`src/rtl/alu_pkg.sv`:
```
// Shared encodings and constants for the EX-stage divider.
package alu_pkg;

  localparam logic [1:0] DIV_OP  = 2'b00;
  localparam logic [1:0] DIVU_OP = 2'b01;
  localparam logic [1:0] REM_OP  = 2'b10;
  localparam logic [1:0] REMU_OP = 2'b11;

  localparam logic [31:0] INT_MIN  = 32'h8000_0000;
  localparam logic [31:0] ALL_ONES = 32'hFFFF_FFFF;

  typedef enum logic [2:0] {
    IDLE  = 3'd0,
    NEG_A = 3'd1,
    NEG_B = 3'd2,
    ITER  = 3'd3,
    FIX   = 3'd4
  } state_t;

  // op[0]=0 selects the signed variants (DIV, REM).
  function automatic logic is_signed_op(input logic [1:0] op);
    return ~op[0];
  endfunction

endpackage

```
`src/rtl/div32_iter_if.sv`:
```
// Request/response bundle between the EX stage and the divider.
interface div32_iter_if;
  import alu_pkg::*;

  // start is taken only while idle; done pulses for one cycle with result
  // valid in that same cycle; busy stays high from the cycle after an
  // accepted start until the cycle that carries done.
  logic        start;
  logic [1:0]  op;
  logic [31:0] a;
  logic [31:0] b;
  logic        kill;
  logic        busy;
  logic        done;
  logic [31:0] result;
  state_t      state;

  modport master (output start, op, a, b, kill,
                  input  busy, done, result, state);
  modport slave  (input  start, op, a, b, kill,
                  output busy, done, result, state);

endinterface

```
`src/rtl/adder32.sv`:
```
// 32-bit adder: 4-bit carry-lookahead groups chained group to group.
module adder32 (
  input  logic [31:0] a,
  input  logic [31:0] b,
  input  logic        ci,
  output logic [31:0] sum,
  output logic        co
);

  for (genvar i = 0; i < 8; i++) begin : g_blk
    logic [3:0] gg;
    logic [3:0] pp;
    logic       cin;
    logic       c1;
    logic       c2;
    logic       c3;
    logic       cout;

    assign gg = a[4*i +: 4] & b[4*i +: 4];
    assign pp = a[4*i +: 4] ^ b[4*i +: 4];

    if (i == 0) begin : g_first
      assign cin = ci;
    end else begin : g_chain
      assign cin = g_blk[i-1].cout;
    end

    assign c1   = gg[0] | (pp[0] & cin);
    assign c2   = gg[1] | (pp[1] & gg[0]) | (pp[1] & pp[0] & cin);
    assign c3   = gg[2] | (pp[2] & gg[1]) | (pp[2] & pp[1] & gg[0])
                | (pp[2] & pp[1] & pp[0] & cin);
    assign cout = gg[3] | (pp[3] & gg[2]) | (pp[3] & pp[2] & gg[1])
                | (pp[3] & pp[2] & pp[1] & gg[0]) | (&pp & cin);

    assign sum[4*i +: 4] = pp ^ {c3, c2, c1, cin};
  end

  assign co = g_blk[7].cout;

endmodule

```
`src/rtl/div32_iter.sv`:
```
// Iterative radix-2 restoring divider for RV32M DIV/DIVU/REM/REMU.
module div32_iter
  import alu_pkg::*;
#(
  parameter int XLEN = 32
) (
  input  logic          clk,
  input  logic          rst_n,
  div32_iter_if.slave   bus
);

  state_t            state;
  state_t            state_nxt;

  logic              sgn_q;
  logic              neg_a_q;
  logic              neg_b_q;
  logic              rem_sel_q;
  logic [XLEN-1:0]   a_q;
  logic [XLEN-1:0]   b_q;
  logic [XLEN-1:0]   quo;
  logic [XLEN-1:0]   rem;
  logic [XLEN-1:0]   dvs;
  logic [4:0]        cnt;
  logic [XLEN-1:0]   result_q;
  logic              done_q;

  logic              b_zero;
  logic              ovf;
  logic              special;
  logic [XLEN-1:0]   special_res;

  logic [XLEN-1:0]   sh;
  logic [XLEN-1:0]   sub_sum;
  logic              sub_co;
  logic              qbit;

  logic [XLEN-1:0]   neg_in;
  logic [XLEN-1:0]   neg_sum;
  logic              neg_co;
  logic [XLEN-1:0]   fix_sel;
  logic              fix_neg;
  logic [XLEN-1:0]   fix_val;

  assign b_zero      = (bus.b == '0);
  assign ovf         = is_signed_op(bus.op) && (bus.a == INT_MIN) && (bus.b == ALL_ONES);
  assign special     = b_zero || ovf;
  assign special_res = b_zero ? (bus.op[1] ? bus.a : ALL_ONES)
                              : (bus.op[1] ? '0    : INT_MIN);

  // A set rem[31] means the shifted remainder is really 33 bits wide and
  // therefore always exceeds the divisor.
  assign sh   = {rem[XLEN-2:0], quo[XLEN-1]};
  assign qbit = rem[XLEN-1] | sub_co;

  adder32 u_sub (
    .a   (sh),
    .b   (~dvs),
    .ci  (1'b1),
    .sum (sub_sum),
    .co  (sub_co)
  );

  assign fix_sel = rem_sel_q ? rem : quo;
  assign fix_neg = sgn_q && (rem_sel_q ? neg_a_q : (neg_a_q ^ neg_b_q));

  always_comb begin
    neg_in = fix_sel;
    case (state)
      NEG_A:   neg_in = a_q;
      NEG_B:   neg_in = b_q;
      default: neg_in = fix_sel;
    endcase
  end

  adder32 u_neg (
    .a   (~neg_in),
    .b   ('0),
    .ci  (1'b1),
    .sum (neg_sum),
    .co  (neg_co)
  );

  // neg_co flags a zero operand, whose negation is itself.
  assign fix_val = (fix_neg && !neg_co) ? neg_sum : fix_sel;

  always_ff @(posedge clk or negedge rst_n) begin
    if (!rst_n) state <= IDLE;
    else        state <= state_nxt;
  end

  always_comb begin
    state_nxt = state;
    if (bus.kill) begin
      state_nxt = IDLE;
    end else begin
      case (state)
        IDLE:    if (bus.start && !special) state_nxt = NEG_A;
        NEG_A:   state_nxt = NEG_B;
        NEG_B:   state_nxt = ITER;
        ITER:    if (cnt == 5'd31) state_nxt = FIX;
        FIX:     state_nxt = IDLE;
        default: state_nxt = IDLE;
      endcase
    end
  end

  always_ff @(posedge clk or negedge rst_n) begin
    if (!rst_n) begin
      sgn_q     <= 1'b0;
      neg_a_q   <= 1'b0;
      neg_b_q   <= 1'b0;
      rem_sel_q <= 1'b0;
      a_q       <= '0;
      b_q       <= '0;
      quo       <= '0;
      rem       <= '0;
      dvs       <= '0;
      cnt       <= '0;
      result_q  <= '0;
      done_q    <= 1'b0;
    end else begin
      done_q <= 1'b0;
      if (!bus.kill) begin
        case (state)
          IDLE: begin
            if (bus.start) begin
              if (special) begin
                result_q <= special_res;
                done_q   <= 1'b1;
              end else begin
                sgn_q     <= is_signed_op(bus.op);
                neg_a_q   <= bus.a[XLEN-1];
                neg_b_q   <= bus.b[XLEN-1];
                rem_sel_q <= bus.op[1];
                a_q       <= bus.a;
                b_q       <= bus.b;
              end
            end
          end
          NEG_A: quo <= (sgn_q && neg_a_q) ? neg_sum : a_q;
          NEG_B: begin
            dvs <= (sgn_q && neg_b_q) ? neg_sum : b_q;
            rem <= '0;
            cnt <= '0;
          end
          ITER: begin
            rem <= qbit ? sub_sum : sh;
            quo <= {quo[XLEN-2:0], qbit};
            cnt <= cnt + 5'd1;
          end
          FIX: begin
            result_q <= fix_val;
            done_q   <= 1'b1;
          end
          default: ;
        endcase
      end
    end
  end

  assign bus.busy   = (state != IDLE);
  assign bus.done   = done_q;
  assign bus.result = result_q;
  assign bus.state  = state;

endmodule

```
`src/flat_wrapper.sv`:
```
// flat-port wrapper written by rule: the top's interface ports become plain ports
module div32_iter_flat import alu_pkg::*;
#(
  parameter int XLEN = 32
)
  (clk, rst_n, bus_start, bus_op, bus_a, bus_b, bus_kill, bus_busy, bus_done, bus_result, bus_state);
  div32_iter_if bus_i ();
  input  logic clk;
  input  logic rst_n;
  input wire logic [$bits(bus_i.start)-1:0] bus_start;
  input wire logic [$bits(bus_i.op)-1:0] bus_op;
  input wire logic [$bits(bus_i.a)-1:0] bus_a;
  input wire logic [$bits(bus_i.b)-1:0] bus_b;
  input wire logic [$bits(bus_i.kill)-1:0] bus_kill;
  output wire logic [$bits(bus_i.busy)-1:0] bus_busy;
  output wire logic [$bits(bus_i.done)-1:0] bus_done;
  output wire logic [$bits(bus_i.result)-1:0] bus_result;
  output wire logic [$bits(bus_i.state)-1:0] bus_state;
  assign bus_i.start = bus_start;
  assign bus_i.op = bus_op;
  assign bus_i.a = bus_a;
  assign bus_i.b = bus_b;
  assign bus_i.kill = bus_kill;
  assign bus_busy = bus_i.busy;
  assign bus_done = bus_i.done;
  assign bus_result = bus_i.result;
  assign bus_state = bus_i.state;
  div32_iter #(.XLEN(XLEN)) u_core (.clk(clk), .rst_n(rst_n), .bus(bus_i));
endmodule
```
`config.mk`:
```
export PLATFORM = asap7
export DESIGN_NAME = div32_iter_flat
export DESIGN_NICKNAME = d
export VERILOG_FILES = /design/src/rtl/alu_pkg.sv /design/src/rtl/div32_iter_if.sv /design/src/rtl/adder32.sv /design/src/rtl/div32_iter.sv /design/src/flat_wrapper.sv
export SDC_FILE = /design/constraint.sdc
export NUM_CORES = 1
export LEC_CHECK = 0
export BUFFER_PORTS_ARGS = -buffer_cell BUFx4_ASAP7_75t_R
export CAP_MARGIN = 10
export CORE_MARGIN = 1.2
export CORE_UTILIZATION = 55
export CORNER = BC
export DETAILED_ROUTE_END_ITERATION = 10
export GPL_TIMING_DRIVEN = 0
export PLACE_DENSITY = 0.77
export SLEW_MARGIN = 5
export SYNTH_ARGS = -nofsm -noshare
export SYNTH_HDL_FRONTEND = slang
export SYNTH_HIERARCHICAL = 1
export SYNTH_MINIMUM_KEEP_SIZE = 0
export SYNTH_SLANG_ARGS = --single-unit
export TNS_END_PERCENT = 100
```
`constraint.sdc`:
```
# times in ps, capacitances in fF
create_clock -name clk -period 1463 [get_ports clk]
set_input_delay 146.3 -clock clk [delete_from_list [all_inputs] [get_ports clk]]
set_output_delay 146.3 -clock clk [all_outputs]
set_load 2 [all_outputs]
```
* After elaboration in Yosys (flattened, before gate mapping)
Index checks and enable logic that the tools add are counted.
Operators by class: $add $sub $neg 1, multiply operators 0, div/mod/pow operators 0, $lt $le $gt $ge 0, equality and inequality tests 11, shifts and indexed selects 0, multiplexer cells 24, bitwise operators 287, reductions and logical operators 38
Operator list (number):
- 32-bit 2-to-1 mux | 10
- 32-bit one-hot mux with 2 select lines | 4
- 1-bit bitwise AND | 168
- 4-bit XOR | 24
- 1-bit OR | 81
- 4-bit AND reduction | 18
- 32-bit equality test, second input constant | 2
- 32-bit NOT | 2
- 4-bit bitwise AND | 8
- 32-bit zero test | 1
- 3-bit one-hot mux with 4 select lines | 1
- 5-bit one-hot mux with 2 select lines | 1
- 3-bit 2-to-1 mux | 3
- 2-bit AND reduction | 4
- 1-bit logical AND | 7
- 3-bit by 2-bit equality test with 1-bit output, second input constant | 2
- 3-bit by 2-bit != test with 1-bit output, second input constant | 2
- 2-bit nonzero test | 3
- 5-bit by 1-bit adder with 5-bit output, second input constant | 1
- 5-bit equality test, second input constant | 1
- 1-bit 2-to-1 mux | 4
- 3-bit by 1-bit equality test with 1-bit output, second input constant | 1
- 3-bit equality test, second input constant | 1
- 3-bit zero test | 1
- 8 further kinds | 11
Word-level totals: register bits after elaboration 205, bits in latches 0, memory bits (writable) 0, ROM bits 0, memories kept 0

* Logic depth before layout (Yosys ltp)
Gate-level depths: netlist of the first run.
depth in word-level cells 24, mapped depth 23, mapped depth without buffers 19

* Cells and area by module
Netlist of the first run, hierarchy kept.
Modules (own cells, without submodules):
- div32_iter | times used 1, cells each 1356, area an instance 185.326 um^2, sequential area each 76.953 um^2
- adder32 | times used 2, cells each 182, area an instance 21.491 um^2, sequential area each 0.000 um^2

* Worst setup path before layout of the first run
OpenSTA, ideal clock, no wires.
kind reg-to-reg, start point register u_core.state[0] (netlist: u_core/bus.state[0]), end point register u_core.result_q[24] (netlist: u_core/bus.result[24]), arrival 463.6 ps, slack 984.6 ps, stages on the path, launching flop included 24, period minus slack after synthesis 478.4 ps, cell sequence DFFASRHQNx1 -> NAND2x1 -> OR2x2 -> BUFx2 -> NAND2x1 -> BUFx2 -> OA21x2 -> FAx1 -> INVx1 -> MAJx2 -> OA21x2 -> OA21x2 -> OAI21x1 -> AO21x1 -> NAND2x1 -> AO21x1 -> MAJx2 -> NOR2x1 -> AND3x1 -> BUFx2 -> BUFx2 -> AND2x2 -> OA21x2 -> OA31x2
On the way: word-level cells in the longest chain between the ends 15, elaborated cells on any way between the ends 30
Ends and longest elaborated chain:
- from (decl) | RTL line div32_iter.sv:12 | state_t state;
- from (signal assigned) | RTL line div32_iter.sv:89 | else state <= state_nxt;
- 3-bit by 2-bit equality test with 1-bit output / 3-bit by 1-bit equality test with 1-bit output (equally long branches) | RTL line div32_iter.sv:69 | case (state)
- 32-bit one-hot mux with 2 select lines (*) | RTL line div32_iter.sv:69
- 32-bit NOT (*) | RTL line div32_iter.sv:77 | .a (~neg_in),
- 4-bit AND reduction | RTL line adder32.sv:33 | | (pp[3] & pp[2] & pp[1] & gg[0]) | (&pp & cin);
- 1-bit bitwise AND (6 in series) | RTL line adder32.sv:33
- 1-bit bitwise AND (*) | RTL line adder32.sv:33
- via u_core.neg_co | RTL line div32_iter.sv:40 | logic neg_co;
- 1-bit zero test (*) | RTL line div32_iter.sv:85 | assign fix_val = (fix_neg && !neg_co) ? neg_sum : fix_sel;
- 1-bit logical AND (*) | RTL line div32_iter.sv:85
- 32-bit 2-to-1 mux (*) | RTL line div32_iter.sv:85
- 32-bit one-hot mux with 2 select lines (*) | RTL line div32_iter.sv:125 | case (state)
- to (signal assigned) | RTL line div32_iter.sv:129 | result_q <= special_res;
- to (signal assigned) | RTL line div32_iter.sv:153 | result_q <= fix_val;
- to (decl) | RTL line div32_iter.sv:25 | logic [XLEN-1:0] result_q;
The timed path passes the listed nets; every way through them passes the cells marked *. A chain may end at the register's enable or synchronous reset.

* Worst setup path after layout of the first run
Same ends and word-level chain as after synthesis.

==> flow_summary.yaml, run 1 <==
logic_synthesis:
  ys_types: 39
  postSynth.asyncResetShare_pct: 100.0
  synth-compound-area-share_pct: 27.70
  ys_warn_count: 35
  synth_comb_area_leader: "compound AO/OA/AOI/OAI gates"
  synth.avg_cell_area_sq_um: 0.1327
  synth_seq_cells: 203
  syn_inst: 1720
  syn_area_sq_um: 228.3
  seq_area_frac_synth_pct: 33.71
  synthSimpleGateAreaFrac_pct: 18.73
  synthXorXnorAreaFrac_pct: 7.204
  synth_ff_type: "DFFASRHQNx1"
  synthAdderAreaFrac_pct: 4.777
power:
  switching_share_pct: 41.41
  power_frac_seq_pct: 26.2
  combPwrFrac_pct: 59.9
  p_leak_uw: 0.1572
  cellPowerDensity_nw_per_um2: 4983
  vdd_drop_max_v: 0.001405
  switching_power_uw: 543.1
  power.share.clock_pct: 13.9
  internal_power_uw: 768.1
sta:
  hold_ws_ps: 39.96
  min_period_over_period_pct: 38.70
  setup_tns_ps: 0
  finalCriticalPeriod_ps: 566.1
  rsz0062_at_grt: "false"
  clock.fmax_mhz: 1766
  slew_violations: 0
  tightest_slew_ps: 201.4
  fin_skew_ps: 5.779
  setup_viol: 0
  hold_viol: 0
  slew_headroom_pct: 37.08
setup_path:
  critPathArrivalTime_ps: 624
  cp.required_ps: 1521
  path_max_fanout: 10
  start_kind: "register"
  worstSetupEndpointType: "register"
  reg2reg_from: "u_core/bus.state[0]$_DFFE_PN0P_"
  crit_type: "register to register"
  startpoint: "u_core/bus.state[0]$_DFFE_PN0P_"
layout:
  antenna_cells: 0
  final-seq-area_sq_um: 76.95
  area_delta_synth_final_pct: 15.28
  fillers: 2233
  fin_nets: 2235
  final_common_cell: "TIEHIx1"
  layout-drive-gt1-share_pct: 36.51
  multi_input_area_sq_um: 133.4
  layout_common_cells: "TIEHIx1, DFFASRHQNx1, INVx1"
grt:
  grt_max_degree: 78
  grt_overflow: 0
  grt_first_pass_wirelength_um: 9479
  track_usage_pct: 14.80
  first_global_vias: 16516
detailed_routing:
  detail-route-antenna-nets: 0
  dr_total_vias: 18905
  avgRoutedWirePerCell_um: 2.799
  drtIter0Drc: 602
  wirelength_um: 6464
  wl_m4_um: 991
  drt-m2-wl_um: 1999
  dr.pass1.iters: 4
  via_per_inst: 8.188
  dr_wl_m3_um: 3194
  drc: 0
clock_network:
  htreeDepth: 1
  cts_made_buffers: 25
  clock-root-buffer: "BUFx4"
  clock_sinks: 203
  postCtsSetupBuffers: 0
  cts_tree: "done"
  clk_latency_ps: 76
  clk_pin_slew_ps: 13
  ctsHoldBuffers: 0
  cts-resized-gates: 0
  cts_buffer_depth: 3
floorplan:
  coreArea_sq_um: 405.7
  rows: 74
  ios: 107
  die_h_um: 22.77
  start_util_pct: 56.28
  die_x_um: 22.77
  die-area_sq_um: 518.7
placed_design:
  io_buffers: 105
  routabilityCongestion: 0.6379
  dp_hpwl_um: 4991
worst_hold_path:
  holdCritPathClass: "register to register"
  worstHoldStart: "u_core/quo[18]$_DFFE_PN0P_"
job:
  cap_violations: 0
status:
  run_status: "completed"
layer usage:
metal	part of all wire [%]	global-route usage, %
M7	0.14	0.1974
M6	0	0.01208
M5	4.1	3.481
M4	15	4.444
M3	49	30.86
M2	31	33.28
power groups by stage:
stage                     clock network [uW]  registers, uW  logic, uW
after floorplan                            0            333        685
after global placement                     0            345        762
after detailed placement                   0            346        771
after CTS                                182            342        774
after global routing                     189            347        810
final                                    182            344        785
worst max-delay path, stage by stage, from the launching register on:
cell and delay (ps):
DFFASRHQNx1 58, NAND2x1 25, OR2x2 19, BUFx2 23
NAND2x1 24, BUFx2 31, OA21x2 23, FAx1 15
INVx1 17, MAJx2 25, OA21x2 21, OA21x2 21
OAI21x1 18, AO21x1 19, NAND2x1 12, AO21x1 25
MAJx2 22, NOR2x1 7, AND3x1 18, BUFx2 25
BUFx2 33, AND2x2 21, OA21x2 17, OA31x2 18
path summary, 6_finish.rpt:
kind	slack, ps	end	depth (start not counted)
max in group asynchronous	1244	u_core/bus.result[15]$_DFFE_PN0P_	4
min in group asynchronous	87	u_core/cnt[0]$_DFFE_PN0P_	2
max	897	u_core/bus.result[24]$_DFFE_PN0P_	23
min reg2reg	40	u_core/quo[18]$_DFFE_PN0P_	1
max reg2reg	897	u_core/bus.result[24]$_DFFE_PN0P_	23
min	40	u_core/quo[18]$_DFFE_PN0P_	1
synth_stat cells (52+ instances only):
library cell	number	area share, %
DFFASRHQNx1	203	34
XOR2x2	64	4.5
AND3x1	110	4.2
NOR2x1	81	3.1
NAND2x1	67	2.6
INVx1	196	3.8
OA211x2	69	3.5
MAJx2	52	3.0
AND2x2	100	3.8
OA21x2	77	3.4
AO21x1	152	5.8
BUFx2	110	3.5
final cells by class:
cell class              count  share of cell area, %
plain buffers             119                  3.546
clock buffers              41                  2.293
clock inverters             2                0.05540
inverters                 196                  3.257
multi-input cells        1200                  50.67
flip-flops and latches    203                  29.24
well taps                 148                  1.640
tie cells                 292                  4.853
repair buffers            108                  4.443
logic make-up (layout without fill, tap and decap cells):
| family | count (synthesis) | after routing |
|---|---|---|
| compound gates | 551 | 551 |
| simple gates | 475 | 475 |
| buf+inv | 315 | 466 |
| flops | 203 | 203 |
| xor+xnor | 102 | 102 |
| fa+ha+maj | 72 | 72 |
| other cells | 2 | 292 |
stage by stage:
stage	cell area [sq um]	util, %	total power [uW]	setup WS (ps)	std cells
floorplan	241.0	-	1018	984.6	2010
global placement	256.0	63.11	1107	908.4	2263
detailed placement	257.0	63.35	1117	905.7	2266
CTS	263.2	64.88	1297	899.8	2309
global route	263.2	64.88	1346	880.4	2309
finish	263.2	64.88	1311	896.9	2309
flip-flops by register name, indices dropped and copies added (netlist names):
| register | cells |
|---|---|
| u_core/bus.result | 32 |
| u_core/dvs | 32 |
| u_core/quo | 32 |
| u_core/rem | 32 |
| u_core/a_q | 31 |
| u_core/b_q | 31 |
| u_core/cnt | 5 |
| u_core/bus.state | 3 |
| u_core/bus.done | 1 |
| u_core/neg_a_q | 1 |
| u_core/neg_b_q | 1 |
| u_core/rem_sel_q | 1 |
| u_core/sgn_q | 1 |
(Power assumes the default switching activity.)
==> run 2: changes to the inputs <==
- clock period: 1463 -> 550 ps (I/O delays scaled with it)
==> flow_summary.yaml, run 2 (synthesized netlist as in run 1, its figures left out) <==
clock_network:
  cts_made_buffers: 25
  cts_buffer_depth: 3
  clock_sinks: 203
  clk_pin_slew_ps: 13
  clk_latency_ps: 76
  clock-root-buffer: "BUFx4"
  cts_tree: "done"
  htreeDepth: 1
floorplan:
  start_util_pct: 56.28
  die-area_sq_um: 518.7
  coreArea_sq_um: 405.7
  die_x_um: 22.77
  die_h_um: 22.77
  rows: 74
  ios: 107
sta:
  hold_viol: 0
  finalCriticalPeriod_ps: 541.5
  setup_tns_ps: 0
  fin_skew_ps: 5.882
  min_period_over_period_pct: 98.45
  clock.fmax_mhz: 1847
  rsz0062_at_grt: "true"
  tightest_slew_ps: 229.3
  slew_violations: 0
  slew_headroom_pct: 28.35
  setup_viol: 0
layout:
  final_common_cell: "TIEHIx1"
  area_delta_synth_final_pct: 15.48
  fin_area_sq_um: 263.7
  antenna_cells: 0
  fin_nets: 2239
  final_util_pct: 64.99
  fillers: 2236
  layout_common_cells: "TIEHIx1, DFFASRHQNx1, INVx1"
  layout-drive-gt1-share_pct: 36.77
placed_design:
  io_buffers: 105
  placed_cell_area_sq_um: 257.0
  dp_hpwl_um: 4991
  routabilityCongestion: 0.6379
detailed_routing:
  dr.pass1.iters: 5
  dr_total_vias: 18941
  drc: 0
  avgRoutedWirePerCell_um: 2.797
  drtIter0Drc: 634
  via_per_inst: 8.189
  wirelength_um: 6469
  detail-route-antenna-nets: 0
setup_path:
  crit_path_cell_trace: "BUFx3 > INVx2 > OR3x2 > NAND2x2 > BUFx2 > OA21x2 > FAx1 > INVx1 > MAJx2 > OA21x2 > OA21x2 > OAI21x1 > AO21x1 > NAND2x1 > AO21x1 > MAJx2 > NOR2x1 > AND3x1 > BUFx2 > BUFx2 > NOR2x1 > OA21x2 > OA31x2"
  cp_slowest_stage_delay_ps: 48
  crit_type: "register to register"
  path_common_cell: "OA21x2"
  cp_num_buf_inv: 6
  start_kind: "register"
  cp_slowest_cell: "DFFASRHQNx1"
  critPathArrivalTime_ps: 600
  critPathTopFamily: "compound AO/OA/AOI/OAI gates"
  path_max_fanout: 10
  worstSetupEndpointType: "register"
  cp.required_ps: 608
worst_hold_path:
  holdCritPathClass: "input port to register"
power:
  p_leak_uw: 0.1577
  cellPowerDensity_nw_per_um2: 13240
  vdd_drop_max_v: 0.003747
grt:
  grt_max_degree: 78
  grt_first_pass_wirelength_um: 9475
  grt_overflow: 0
  track_usage_pct: 14.79
  first_global_vias: 16536
status:
  run_status: "completed"
job:
  cap_violations: 0
-- run 2: what timing repair did --
item | 4_1_cts | 5_1_grt
pin swaps | 0 | 1
setup buffers | 1 | 2
resized for setup | 2 | 4
hold buffers | 1 | 0
setup endpoints to repair | 30 | 31
cloned | 0 | 0
hold endpoints to repair | 11 | 0
-- run 2: final cells by class --
cell class,count,area (sq um),area share (%)
Buffer,119,9.375,3.556
Timing Repair Buffer,112,12.03,4.562
Sequential cell,203,76.95,29.19
Inverter,196,8.588,3.257
Tap cell,148,4.316,1.637
Clock inverter,2,0.1458,0.05530
Tie cell,292,12.77,4.844
Multi-Input combinational cell,1200,133.4,50.61
Clock buffer,41,6.036,2.289
-- run 2: worst paths after layout --
check | startpoint | depth (start not counted) | endpoint | slack (ps)
setup / recovery | u_core/bus.state[2]$_DFFE_PN0P_ | 23 | u_core/bus.result[21]$_DFFE_PN0P_ | 9
hold / removal | bus_op[0] | 3 | u_core/sgn_q$_DFFE_PN0P_ | 8
setup reg to reg | u_core/bus.state[2]$_DFFE_PN0P_ | 23 | u_core/bus.result[21]$_DFFE_PN0P_ | 9
hold reg to reg | u_core/quo[18]$_DFFE_PN0P_ | 1 | u_core/quo[18]$_DFFE_PN0P_ | 40
max in group asynchronous | rst_n | 5 | u_core/bus.result[15]$_DFFE_PN0P_ | 413
min in group asynchronous | rst_n | 3 | u_core/cnt[0]$_DFFE_PN0P_ | 9
-- run 2: metal layers --
metal | vias to the layer above | track usage, % | share of wire (%) | wire length [um]
M7 | - | 0.1974 | 0.14 | 9
M6 | 2 | 0.01208 | 0.015 | 1
M5 | 3 | 3.349 | 4.1 | 268
M4 | 209 | 4.422 | 15 | 997
M3 | 1866 | 30.94 | 49 | 3199
M2 | 10337 | 33.30 | 31 | 1993
M1 | 6524 | - | - | -
-- run 2: power breakdown --
| part | internal (uW) | leakage, uW | total (uW) | switching, uW |
|---|---|---|---|---|
| sequential | 711 | 0.0226 | 914 | 203 |
| clock | 273 | 0.00513 | 484 | 211 |
| combinational | 1060 | 0.130 | 2090 | 1030 |
-- run 2: tightest hold or removal path: cells and delay by family --
kind / cells / cell delay [ps]
buffers and inverters: 1 / 16
AO/OA/AOI/OAI: 1 / 6
AND/OR/NAND/NOR: 1 / 18
-- run 2: stage by stage --
stage / std cells / hold slack [ps] / worst slack (ps) / total power, uW
6_report: 2313 / 8.172 / 8.514 / 3491
5_1_grt: 2313 / 3.353 / -3.761 / 3583
4_1_cts: 2311 / 2.351 / 1.071 / 3452
3_5_place_dp: 2266 / 39.55 / -7.317 / 2971
3_3_place_gp: 2263 / 39.02 / -4.572 / 2945
2_1_floorplan: 2010 / 37.65 / 71.64 / 2706
==> run 3: changes to the inputs <==
- ABC_AREA: unset -> 1
==> flow_summary.yaml, run 3 <==
logic_synthesis:
  synth.most_common_cell: "INVx1"
  postSynth.asyncResetShare_pct: 100.0
  ys_types: 40
  syn_inst: 2009
  synth.avg_cell_area_sq_um: 0.1241
  synth_area_leaders: "DFFASRHQNx1, OAI21x1, AO21x1, NOR2x1, INVx1"
  ys_warn_count: 35
  synth_commonest_cells: "INVx1, OAI21x1, AO21x1, NOR2x1, DFFASRHQNx1"
  syn_area_sq_um: 249.3
  seq_area_frac_synth_pct: 30.87
  yosys.area.top_type: "DFFASRHQNx1"
  synth_seq_cells: 203
  synth_top_area_share_pct: 30.87
  synth_ff_type: "DFFASRHQNx1"
setup_path:
  ff2ff_setup_slack_ps: 18
  crit_type: "register to register"
  endpoint: "u_core/bus.result[30]$_DFFE_PN0P_"
  cp_slowest_cell: "DFFASRHQNx1"
  start_kind: "register"
  r2r_end: "u_core/bus.result[30]$_DFFE_PN0P_"
  critPathArrivalTime_ps: 599
  worstSetupEndpointType: "register"
  reg2reg_from: "u_core/bus.state[0]$_DFFE_PN0P_"
  path_common_cell: "OAI21x1"
  cp_slowest_stage_delay_ps: 59
  path_max_fanout: 10
  startpoint: "u_core/bus.state[0]$_DFFE_PN0P_"
  cp.required_ps: 617
  ff2ff_path_depth: 26
grt:
  grt_first_pass_wirelength_um: 9252
  grt_max_degree: 78
  grt_overflow: 0
  first_global_vias: 17243
  track_usage_pct: 12.86
layout:
  antenna_cells: 0
  final_common_cell: "INVx1"
  area_delta_synth_final_pct: 15.13
  final-seq-area_sq_um: 76.95
  fin_nets: 2567
  fin_area_sq_um: 287.0
  layout_common_cells: "INVx1, OAI21x1, AO21x1"
  layout-drive-gt1-share_pct: 22.16
  fillers: 2424
  multi_input_area_sq_um: 146.9
detailed_routing:
  drtIter0Drc: 381
  drc: 0
  dr.pass1.iters: 6
  avgRoutedWirePerCell_um: 2.295
  detail-route-antenna-nets: 0
  via_per_inst: 7.344
  dr_total_vias: 19404
  wirelength_um: 6063
clock_network:
  clock_sinks: 203
  htreeDepth: 1
  cts_made_buffers: 25
  clk_latency_ps: 74
  cts_tree: "done"
  cts_buffer_depth: 3
  clock-root-buffer: "BUFx4"
  clk_pin_slew_ps: 12
floorplan:
  coreArea_sq_um: 446.9
  rows: 78
  start_util_pct: 55.78
  die_h_um: 23.69
  ios: 107
  die-area_sq_um: 561.2
  die_x_um: 23.69
power:
  vdd_drop_max_v: 0.003686
  p_leak_uw: 0.1572
  cellPowerDensity_nw_per_um2: 12450
sta:
  min_period_over_period_pct: 96.68
  setup_viol: 0
  tightest_slew_ps: 217.7
  slew_violations: 0
  slew_headroom_pct: 31.96
  fin_skew_ps: 5.892
  clock.fmax_mhz: 1881
  finalCriticalPeriod_ps: 531.7
  rsz0062_at_grt: "false"
  setup_tns_ps: 0
  hold_viol: 0
placed_design:
  dp_hpwl_um: 5000
  routabilityCongestion: 0.6411
  io_buffers: 106
  placed_cell_area_sq_um: 277.6
job:
  cap_violations: 0
worst_hold_path:
  hold_depth: 3
  worstHoldStart: "bus_a[15]"
  holdCritPathClass: "input port to register"
status:
  run_status: "completed"
[run 3: layer usage]
layer / wire [um] / up-vias / GRT usage (%)
M7: 0 / - / 0
M6: 3 / 0 / 0
M5: 134 / 2 / 2.123
M4: 895 / 115 / 3.430
M3: 2915 / 1426 / 25.70
M2: 2113 / 10672 / 31.63
M1: - / 7189 / -
[run 3: report_power, final]
group | leakage, uW | internal [uW] | switching (uW) | total [uW]
clock | 0.00468 | 252 | 196 | 448
sequential | 0.0220 | 693 | 177 | 870
combinational | 0.131 | 949 | 1310 | 2250
[run 3: per-stage QoR]
stage	power (uW)	cells	util, %	hold WS [ps]	setup WS (ps)
after floorplan	2801	2289	-	38.10	78.97
after global placement	3066	2551	61.96	42.37	13.62
after detailed placement	3093	2553	62.10	42.49	8.062
after CTS	3542	2632	64.04	0.02644	3.064
after global routing	3685	2642	64.22	0.06965	6.393
final	3572	2642	64.22	3.738	18.26
[run 3: how the worst min path moves through the flow]
| stage | to |
|---|---|
| finish | u_core/a_q[15]$_DFFE_PN0P_ |
| global route | u_core/a_q[21]$_DFFE_PN0P_ |
| CTS | u_core/b_q[9]$_DFFE_PN0P_ |
| detailed placement | u_core/quo[16]$_DFFE_PN0P_ |
| global placement | u_core/quo[19]$_DFFE_PN0P_ |
| floorplan | u_core/a_q[0]$_DFFE_PN0P_ |
[run 3: timing repair]
item / in CTS / in global routing
setup buffers: 0 / 1
endpoints found under the setup margin: 0 / 30
hold buffers: 43 / 9
endpoints found under the hold margin: 60 / 16
resized for setup: 0 / 3
[run 3: cell type report]
type / instances / share of cell area (%)
buffer: 120 / 3.592
clock buffer: 36 / 1.925
inverter: 342 / 5.263
multi-input combinational: 1342 / 51.18
sequential: 203 / 26.81
tap: 156 / 1.585
tie: 282 / 4.298
timing repair buffer: 161 / 5.349
[run 3: logic make-up (layout without fill, tap and decap cells)]
| logic type | Yosys count | after routing | synth area share (%) |
|---|---|---|---|
| buf+inv | 462 | 659 | 10.18 |
| flops | 203 | 203 | 30.87 |
| fa+ha+maj | 34 | 34 | 2.375 |
| xor+xnor | 77 | 77 | 5.012 |
| other cells | 2 | 282 | 0.03509 |
| compound gates | 678 | 678 | 30.52 |
| simple gates | 553 | 553 | 21.01 |
[run 3: worst max-delay path, delay by kind of cell, from the launching register on]
kind | cells | cell delay [ps]
AOI/OAI and AO/OA | 11 | 147
DFF | 1 | 59
buffers and inverters | 6 | 127
and+or+nand+nor | 8 | 149
adders and majority gates | 1 | 28
